==> src/rtl/dd_queue_ctx_pipe_pkg.sv <==
// Shared DD widths and thresholds, plus the per-flow context record.
// Imported by the queue-context pipeline and its helpers.
package dd_queue_ctx_pipe_pkg;

    localparam int FLOW_ID_W              = 4;
    localparam int PKT_QUEUE_IND_W        = 8;
    localparam int FLAG_W                 = 1;
    localparam int PKT_QUEUE_START_THRESH = 4;
    localparam int PKT_QUEUE_STOP_THRESH  = 8;

    typedef logic [PKT_QUEUE_IND_W-1:0] qsize_t;
    typedef logic [FLAG_W-1:0]          flag_t;

    typedef struct packed {
        qsize_t size;
        flag_t  bp;
    } flow_ctx_t;

    typedef enum logic {
        EVT_DEQ = 1'b0,
        EVT_ENQ = 1'b1
    } evt_kind_t;

    function automatic logic is_full(input qsize_t s);
        return &s;
    endfunction

endpackage

==> src/rtl/dd_act_fifo.sv <==
// First-word-fall-through activation FIFO with occupancy count.
// A push while full is dropped unless a pop frees the slot in the same cycle.
module dd_act_fifo #(
    parameter int WIDTH = 4,
    parameter int DEPTH = 4
) (
    input  logic                     clk,
    input  logic                     rst_n,
    input  logic                     push,
    input  logic [WIDTH-1:0]         push_data,
    input  logic                     pop,
    output logic [WIDTH-1:0]         pop_data,
    output logic                     valid,
    output logic [$clog2(DEPTH):0]   count
);

    localparam int PTR_W = $clog2(DEPTH);

    logic [WIDTH-1:0] mem [DEPTH];
    logic [PTR_W-1:0] rd_ptr;
    logic [PTR_W-1:0] wr_ptr;
    logic             full;
    logic             do_push;
    logic             do_pop;

    assign valid    = count != '0;
    assign full     = count == (PTR_W+1)'(DEPTH);
    assign do_pop   = pop & valid;
    assign do_push  = push & (~full | do_pop);
    assign pop_data = mem[rd_ptr];

    always_ff @(posedge clk) begin
        if (!rst_n) begin
            rd_ptr <= '0;
            wr_ptr <= '0;
            count  <= '0;
        end else begin
            if (do_push) wr_ptr <= wr_ptr + PTR_W'(1);
            if (do_pop)  rd_ptr <= rd_ptr + PTR_W'(1);
            if (do_push && !do_pop)      count <= count + (PTR_W+1)'(1);
            else if (do_pop && !do_push) count <= count - (PTR_W+1)'(1);
        end
    end

    // storage carries no reset; validity is tracked by count alone
    always_ff @(posedge clk) begin
        if (do_push) mem[wr_ptr] <= push_data;
    end

endmodule

==> src/rtl/dd_dequeue_prop.sv <==
// Dequeue event processor: decrements occupancy and releases back-pressure
// once the queue drains below the restart threshold.
module dd_dequeue_prop
    import dd_queue_ctx_pipe_pkg::*;
(
    input  logic [PKT_QUEUE_IND_W-1:0] size,
    input  logic [FLAG_W-1:0]          bp,
    output logic [PKT_QUEUE_IND_W-1:0] size_new,
    output logic [FLAG_W-1:0]          bp_new,
    output logic                       activated
);

    logic below_start;

    assign size_new    = size - PKT_QUEUE_IND_W'(1);
    assign below_start = size_new < PKT_QUEUE_IND_W'(PKT_QUEUE_START_THRESH);
    assign bp_new      = bp & ~{FLAG_W{below_start}};
    assign activated   = (|bp) & below_start;

endmodule

==> src/rtl/dd_queue_ctx_pipe.sv <==
// Two-stage per-flow queue context pipeline: S1 reads the context, S2 updates
// and writes it back, pushing released flows to the scheduler FIFO.
module dd_queue_ctx_pipe
    import dd_queue_ctx_pipe_pkg::*;
#(
    parameter int FLOW_NUM       = 16,
    parameter int ACT_FIFO_DEPTH = 4,
    parameter int STOP_THRESH    = PKT_QUEUE_STOP_THRESH
) (
    input  logic                       clk,
    input  logic                       rst_n,
    input  logic                       evt_valid,
    input  logic                       evt_is_enq,
    input  logic [FLOW_ID_W-1:0]       evt_fid,
    output logic                       evt_ready,
    output logic                       act_valid,
    output logic [FLOW_ID_W-1:0]       act_fid,
    input  logic                       act_ready,
    output logic                       underflow_err,
    output logic                       overflow_err,
    input  logic [FLOW_ID_W-1:0]       obs_fid,
    output logic [PKT_QUEUE_IND_W-1:0] obs_size,
    output logic [FLAG_W-1:0]          obs_bp
);

    localparam int     CNT_W  = $clog2(ACT_FIFO_DEPTH) + 1;
    localparam qsize_t STOP_Q = qsize_t'(STOP_THRESH);

    flow_ctx_t ctx_q [FLOW_NUM];

    logic                 evt_accept;
    logic                 s1_valid;
    evt_kind_t            s1_kind;
    logic [FLOW_ID_W-1:0] s1_fid;
    flow_ctx_t            s1_ctx;
    logic                 s2_valid;
    evt_kind_t            s2_kind;
    logic [FLOW_ID_W-1:0] s2_fid;
    flow_ctx_t            s2_ctx;

    flow_ctx_t            s2_ctx_new;
    logic                 s2_push;
    logic                 s2_uf;
    logic                 s2_of;
    qsize_t               enq_size;
    qsize_t               deq_size;
    flag_t                deq_bp;
    logic                 deq_act;

    logic [CNT_W-1:0]     fifo_count;
    logic [CNT_W:0]       occupancy;
    logic                 fwd_to_s1;
    logic                 fwd_to_s2;

    // every in-flight event reserves a FIFO slot, so a push can never be dropped
    assign occupancy  = {1'b0, fifo_count} + (CNT_W+1)'(s1_valid) + (CNT_W+1)'(s2_valid);
    assign evt_ready  = occupancy < (CNT_W+1)'(ACT_FIFO_DEPTH);
    assign evt_accept = evt_valid & evt_ready;

    assign fwd_to_s1 = s2_valid && (s2_fid == evt_fid);
    assign fwd_to_s2 = s2_valid && (s2_fid == s1_fid);

    dd_dequeue_prop u_dequeue_prop (
        .size      (s2_ctx.size),
        .bp        (s2_ctx.bp),
        .size_new  (deq_size),
        .bp_new    (deq_bp),
        .activated (deq_act)
    );

    assign enq_size = s2_ctx.size + qsize_t'(1);

    always_comb begin
        s2_ctx_new = s2_ctx;
        s2_push    = 1'b0;
        s2_uf      = 1'b0;
        s2_of      = 1'b0;
        if (s2_valid) begin
            if (s2_kind == EVT_ENQ) begin
                if (is_full(s2_ctx.size)) begin
                    s2_of = 1'b1;
                end else begin
                    s2_ctx_new.size = enq_size;
                    s2_ctx_new.bp   = s2_ctx.bp | {FLAG_W{enq_size >= STOP_Q}};
                end
            end else if (s2_ctx.size == '0) begin
                s2_uf = 1'b1;
            end else begin
                s2_ctx_new.size = deq_size;
                s2_ctx_new.bp   = deq_bp;
                s2_push         = deq_act;
            end
        end
    end

    always_ff @(posedge clk) begin
        if (!rst_n) begin
            for (int i = 0; i < FLOW_NUM; i++) ctx_q[i] <= '0;
        end else if (s2_valid) begin
            ctx_q[s2_fid] <= s2_ctx_new;
        end
    end

    always_ff @(posedge clk) begin
        if (!rst_n) begin
            s1_valid      <= 1'b0;
            s2_valid      <= 1'b0;
            underflow_err <= 1'b0;
            overflow_err  <= 1'b0;
        end else begin
            s1_valid      <= evt_accept;
            s2_valid      <= s1_valid;
            underflow_err <= s2_uf;
            overflow_err  <= s2_of;
        end
    end

    // both stages pick up the S2 result for the same flow so back-to-back events serialize
    always_ff @(posedge clk) begin
        if (evt_accept) begin
            s1_kind <= evt_kind_t'(evt_is_enq);
            s1_fid  <= evt_fid;
            s1_ctx  <= fwd_to_s1 ? s2_ctx_new : ctx_q[evt_fid];
        end
        if (s1_valid) begin
            s2_kind <= s1_kind;
            s2_fid  <= s1_fid;
            s2_ctx  <= fwd_to_s2 ? s2_ctx_new : s1_ctx;
        end
    end

    dd_act_fifo #(
        .WIDTH (FLOW_ID_W),
        .DEPTH (ACT_FIFO_DEPTH)
    ) u_act_fifo (
        .clk       (clk),
        .rst_n     (rst_n),
        .push      (s2_push),
        .push_data (s2_fid),
        .pop       (act_ready),
        .pop_data  (act_fid),
        .valid     (act_valid),
        .count     (fifo_count)
    );

    assign obs_size = ctx_q[obs_fid].size;
    assign obs_bp   = ctx_q[obs_fid].bp;

endmodule

==> config.mk <==
export PLATFORM = asap7
export DESIGN_NAME = dd_queue_ctx_pipe
export DESIGN_NICKNAME = d
export VERILOG_FILES = /design/src/rtl/dd_queue_ctx_pipe_pkg.sv /design/src/rtl/dd_act_fifo.sv /design/src/rtl/dd_dequeue_prop.sv /design/src/rtl/dd_queue_ctx_pipe.sv
export SDC_FILE = /design/constraint.sdc
export NUM_CORES = 1
export LEC_CHECK = 0
export BUFFER_PORTS_ARGS = -buffer_cell BUFx2_ASAP7_75t_R
export CORE_MARGIN = 1
export CORE_UTILIZATION = 30
export CORNER = WC
export CTS_CLUSTER_SIZE = 25
export DETAILED_ROUTE_END_ITERATION = 12
export PLACE_DENSITY = 0.44
export SLEW_MARGIN = 20
export SYNTH_ARGS = -nofsm -noshare
export SYNTH_HDL_FRONTEND = slang
export SYNTH_SLANG_ARGS = --single-unit
==> constraint.sdc <==
# times in ps, capacitances in fF
create_clock -name clk -period 530 [get_ports clk]
set_input_delay 106 -clock clk [delete_from_list [all_inputs] [get_ports clk]]
set_output_delay 106 -clock clk [all_outputs]
set_load 1 [all_outputs]
==> metrics, run 1 <==
Clock Sinks=201; Synth Flop Type=DFFHQNx1; RSZ-0062 raised after global routing=yes; status=finished with violations; Critical Path Fanout Max=3; Synth area leaders=DFFHQNx1, AO21x1, AND3x1, OA211x2, NAND2x1; Die Height=25.77 µm; Reg2Reg Depth=9; WP data arrival=450 ps; hold buffers post-CTS=0; vias in the first global route=11,248; drt drc=0; M4 wire length=413 µm; Initial Util=30.45%; critical path endpoint=obs_size[5]; Synthesized Nets=1,497; I/O pin count=30; Pre-Repair DR Iteration Count=4; flops & latches, synth=201; Yosys top cell by area=DFFHQNx1; cts bufs inserted=15; setup TNS=-171.9 ps; Crit Path Class=register to primary output; FMAX=1800 MHz; pwr dens=6381 nW/µm²; top-count cell post-synth=AO21x1; largest net degree at the start of global routing=74; Via density=7.861; violated checks=negative setup slack; synth unique cells=39; routed length on M2=2241 µm; clk slew on worst S/H paths=23 ps; HP Class=input pin to register; synth cell count leaders=AO21x1, DFFHQNx1, INVx1; pre-CTS setup slack=-13.00 ps; max_cap viols=0; sequential-to-total area share from yosys stat=34.57%; Worst EP required=424 ps; Final HPWL DP=3478 µm; crit path launch type=register; Routed wire per std cell=2.882 µm; R2R Setup Slk=10 ps; Max clock buf depth=3; Hold Crit Depth=2; worst reg2reg path endpoint=u_act_fifo.count[2]; H-tree depth=1; synthesized area per cell=0.1143 µm²; final worst slack=-25.57 ps; cells after synthesis=1,483; DR iter-0 viols=331; Final min period=555.6 ps; ant diodes=0; Layout Utilization=32.91%; Die Span X=25.77 µm; Synth Warn #=1; IO buf count=29; CTS tree=done; maximum VDD drop=2238 µV; count of final hold-check violations=0; Slew @ Worst Pin=210.1 ps; Final Cycle Share=104.8%; # setup viols final=9; via count=13,411; reg-to-reg startpoint=s2_ctx[7]; Min Hold Slack=15.39 ps; Final Power=1169 µW; final RePlAce weighted congestion=0.6142; nets@finish=1,537; Cell Area, Synth=169.5 µm²; crit end category=primary output; Worst Skew=10.66 ps; first-pass GRT wire length=7058 µm; core area=556.9 µm²; Yosys top cell area share=34.57%; slew margin rel.=34.35%; post-route ant nets=0; routed wire length=4916 µm; worst setup path startpoint=ctx_q[1][6]; site row count=87; die area=664.2 µm²; Skew-Pair Late Insertion Delay=122 ps; P_leak=2.334 µW; Syn-to-layout area delta=8.084%; root buffer cell=BUFx8; M3 routed WL=2216 µm; FFs w/ async S/R, synth=0%; share of cells above drive strength 1=28.33%; grt ovf=0; count of pins over their slew limit=0; GRT Util Overall=8.565%
==> logic make-up after synthesis <==
logic type | Yosys count | share of synthesized area (%)
buf+inv | 307 | 10.41
xor+xnor | 14 | 1.342
compound gates | 444 | 26.50
simple gates | 515 | 26.98
fa+ha+maj | 2 | 0.1978
flops | 201 | 34.57
==> worst min-delay path by stage <==
stage                                     from                    to  slack (ps)
after floorplan           u_act_fifo.mem[0][0]  u_act_fifo.mem[0][0]          95
after global placement    u_act_fifo.mem[3][0]  u_act_fifo.mem[3][0]          97
after detailed placement  u_act_fifo.mem[0][1]  u_act_fifo.mem[0][1]         100
after CTS                            evt_valid              s1_valid          11
after global routing                 evt_valid              s1_valid          11
final                                evt_valid              s1_valid          15
==> power by group <==
group / leakage, µW / internal [µW] / switching (µW)
registers: 0.523 / 417 / 31.5
logic: 1.69 / 174 / 234
clock network: 0.123 / 168 / 144
total: 2.33 / 758 / 409
==> registers in the layout (all words and copies together), names as in the netlist, named ones only <==
register / flops
ctx_q: 144
overflow_err: 1
s1_ctx: 9
s1_fid: 4
s1_kind: 1
s1_valid: 1
s2_ctx: 9
s2_fid: 4
s2_kind: 1
s2_valid: 1
u_act_fifo.count: 3
u_act_fifo.mem: 16
u_act_fifo.rd_ptr: 2
u_act_fifo.wr_ptr: 2
underflow_err: 1
==> through the flow <==
step	std cells	cell area (µm²)
after global routing	1706	183.2
final	1706	183.2
after detailed placement	1655	175.2
after CTS	1700	182.8
after floorplan	1483	169.6
after global placement	1655	175.2
==> area by class of cell <==
cell class | instances | area (µm²)
sequential | 201 | 58.63
tap | 174 | 5.074
multi-input combinational | 975 | 93.28
fill | 2670 | 373.6
clock buffer | 20 | 5.278
timing repair buffer | 134 | 11.50
clock inverter | 6 | 0.8311
inverter | 196 | 8.646
==> cells in the final DEF, fill, tap and decap left out, drive strengths merged <==
| master | count |
|---|---|
| AND2 | 51 |
| AND3 | 175 |
| AND4 | 7 |
| AND5 | 1 |
| AO21 | 240 |
| AO211 | 1 |
| AO22 | 7 |
| AO221 | 4 |
| AO32 | 2 |
| AOI21 | 1 |
| AOI211 | 1 |
| BUF | 154 |
| CKINVDC | 1 |
| DFFHQN | 201 |
| FA | 1 |
| INV | 201 |
| MAJ | 1 |
| NAND2 | 169 |
| NAND3 | 1 |
| NOR2 | 26 |
| OA21 | 47 |
| OA211 | 129 |
| OA222 | 5 |
| OAI21 | 7 |
| OR2 | 10 |
| OR3 | 62 |
| OR4 | 7 |
| OR5 | 6 |
| XNOR2 | 9 |
| XOR2 | 5 |
==> worst max-delay path, cell delays in order (launching register included) <==
cell      delay [ps]
DFFHQNx1         102
NAND2x1           22
OA211x2           54
OR3x1             47
AND3x1            33
AO21x1            38
BUFx3             29
==> per-layer routing <==
| layer | track usage, % | share of wire, % | vias to the layer above |
|---|---|---|---|
| M4 | 1.831 | 8.4 | 44 |
| M1 | - | - | 5121 |
| M5 | 0.8478 | 0.92 | 0 |
| M3 | 16.09 | 45 | 681 |
| M7 | 0 | 0 | - |
| M6 | 0 | 0 | 0 |
| M2 | 22.90 | 46 | 7565 |
==> timing repair <==
| action | in CTS | in global routing |
|---|---|---|
| endpoints found under the setup margin | 13 | 10 |
| pin swaps | 21 | 16 |
| resized for setup | 10 | 1 |
| setup buffers | 19 | 6 |
(Power assumes the default switching activity.)
==> inputs of run 2 (changes only) <==
Settings changed: CTS_BUF_LIST set to BUFx4_ASAP7_75t_R BUFx8_ASAP7_75t_R, PLACE_DENSITY 0.44 to 0.43.
Clock period 530 ps to 570 ps, I/O delays scaled along.
==> metrics, run 2 (same netlist as run 1, synthesis figures left out) <==
status=complete, no violations; WP data arrival=454 ps (+4 ps); Final Cycle Share=99.60%; ant diodes=0 (unchanged); site row count=87 (unchanged); Die Height=25.77 µm (unchanged); Routed wire per std cell=3.065 µm (+6.4%); Fillers=2,683 (+0.49%); DR iter-0 viols=347 (+4.8%); Worst Skew=8.533 ps (-2.123 ps); M3 Track Usage GR=18.19% (+2.1 points); largest net degree at the start of global routing=82 (+11%); H-tree depth=1 (unchanged); IO buf count=29 (unchanged); routed wire length=5216 µm (+6.1%); first-pass GRT wire length=7404 µm (+4.9%); hold buffers post-CTS=0 (unchanged); CP Cell Sequence=BUFx5, BUFx2, NAND2x1, OA211x2, OR3x1, AND3x1, AO21x1, BUFx3; routing usage on M2=22.88% (about the same); count of pins over their slew limit=0 (unchanged); final RePlAce weighted congestion=0.5900 (-3.9%); CP max stage cell=BUFx2; Final min period=567.7 ps; RSZ-0062 raised after global routing=yes; Final HPWL DP=3699 µm (+6.4%); count of final hold-check violations=0 (unchanged); Critical Path Fanout Max=20 (+17); Syn-to-layout area delta=7.396%; slew margin rel.=33.45% (-0.91 points); CP peak stage delay=59 ps (-43 ps); Initial Util=30.45% (unchanged); Min Hold Slack=30.05 ps (+14.66 ps); vias in the first global route=11,523 (+2.4%); Via density=7.973 (+1.4%); crit end category=primary output; max FFs per register=144 (unchanged); largest reg by FF count=ctx_q; Pre-Repair DR Iteration Count=4 (unchanged); # setup viols final=0 (-9); HP Class=input pin to register; most frequent cells in the layout=AO21x1, DFFHQNx1, INVx1; Finished Layout Cells=1,702 (-0.23%); Worst EP required=456 ps (+32 ps); share of cells above drive strength 1=28.08% (-0.25 points); P_leak=2.300 µW (-1.5%); GRT Util Overall=9.094% (+0.53 points); crit path launch type=input pin; nets@finish=1,528 (-0.59%); die area=664.2 µm² (unchanged); maximum VDD drop=1805 µV (-19%); pwr dens=6017 nW/µm² (-5.7%); CTS tree=done; commonest non-fill, non-tap cell in the layout=AO21x1; Regs by FF count=ctx_q (144), u_act_fifo.mem (16); GR Util M4=1.848% (+0.017 points); grt ovf=0 (unchanged); Clock Sinks=201 (unchanged); busiest grt layer=M2; Slew @ Worst Pin=213.0 ps (+2.896 ps); drt drc=0 (unchanged); Skew-Pair Late Insertion Delay=120 ps (-2 ps); Die Span X=25.77 µm (unchanged); root buffer cell=BUFx8; max_cap viols=0 (unchanged); placed cell count=1,640 (-0.91%); Crit Path Class=input pin to primary output; FMAX=1762 MHz; cts bufs inserted=29 (+14); post-route ant nets=0 (unchanged); via count=13,570 (+1.2%); core area=556.9 µm² (unchanged); Max clock buf depth=3 (unchanged); I/O pin count=30 (unchanged); clk slew on worst S/H paths=20 ps (-3 ps)
-- run 2: cell types whose count changed in the layout (fill, tap and decap cells not counted), sizes merged --
cell and change:
BUF -3, CKINVDC -1
-- run 2: worst paths after layout --
kind / startpoint / end / slack, ps / cells after the start
max: obs_fid[0] / obs_size[4] / 2 / 8
min: evt_valid / s1_valid / 30 / 2
max reg2reg: s2_ctx[4] / u_act_fifo.count[2] / 30 / 9
min reg2reg: s1_kind / s2_kind / 96 / 2
-- run 2: routing by layer --
metal | up-vias | routed length [µm]
M2 | 7734 | 2285
M6 | 0 | 0
M5 | 0 | 66
M1 | 5107 | -
M4 | 51 | 364
M7 | - | 0
M3 | 678 | 2500
-- run 2: final cells by class --
| class | count | area [µm²] | share of cell area (%) |
|---|---|---|---|
| clock buffer | 40 | 6.415 | 3.523 |
| clock inverter | 5 | 0.3499 | 0.1922 |
| inverter | 196 | 8.631 | 4.741 |
| multi-input combinational | 975 | 93.28 | 51.23 |
| sequential | 201 | 58.63 | 32.20 |
| tap | 174 | 5.074 | 2.787 |
| timing repair buffer | 111 | 9.696 | 5.325 |
-- run 2: repair_timing --
action	4_1_cts	5_1_grt
endpoints found under the setup margin	1	13
setup buffers	1	16
hold endpoints to repair	0	0
cloned	0	0
resized for setup	0	9
pin swaps	0	19
-- run 2: power breakdown --
| part | switching [µW] | internal [µW] | leakage [µW] |
|---|---|---|---|
| clock network | 124 | 170 | 0.124 |
| registers | 29.5 | 387 | 0.523 |
| logic | 224 | 159 | 1.65 |
-- run 2: per-stage QoR --
stage | setup WS [ps] | area (µm²) | setup TNS (ps) | total power (µW) | utilization [%]
2_1_floorplan | 6.609 | 169.5 | 0 | 725.1 | -
6_report | 2.307 | 182.1 | 0 | 1095 | 32.70
3_5_place_dp | 9.033 | 173.9 | 0 | 811.2 | 31.24
5_1_grt | -6.086 | 182.1 | -25.95 | 1133 | 32.70
3_3_place_gp | 12.55 | 173.9 | 0 | 813.8 | 31.24
4_1_cts | 0.3483 | 180.8 | 0 | 1100 | 32.46
-- run 2: worst max-delay path: cells and delay by family --
family	cells	cell delay (ps)
and+or+nand+nor	3	95
AOI/OAI and AO/OA	2	96
buffers and inverters	3	139
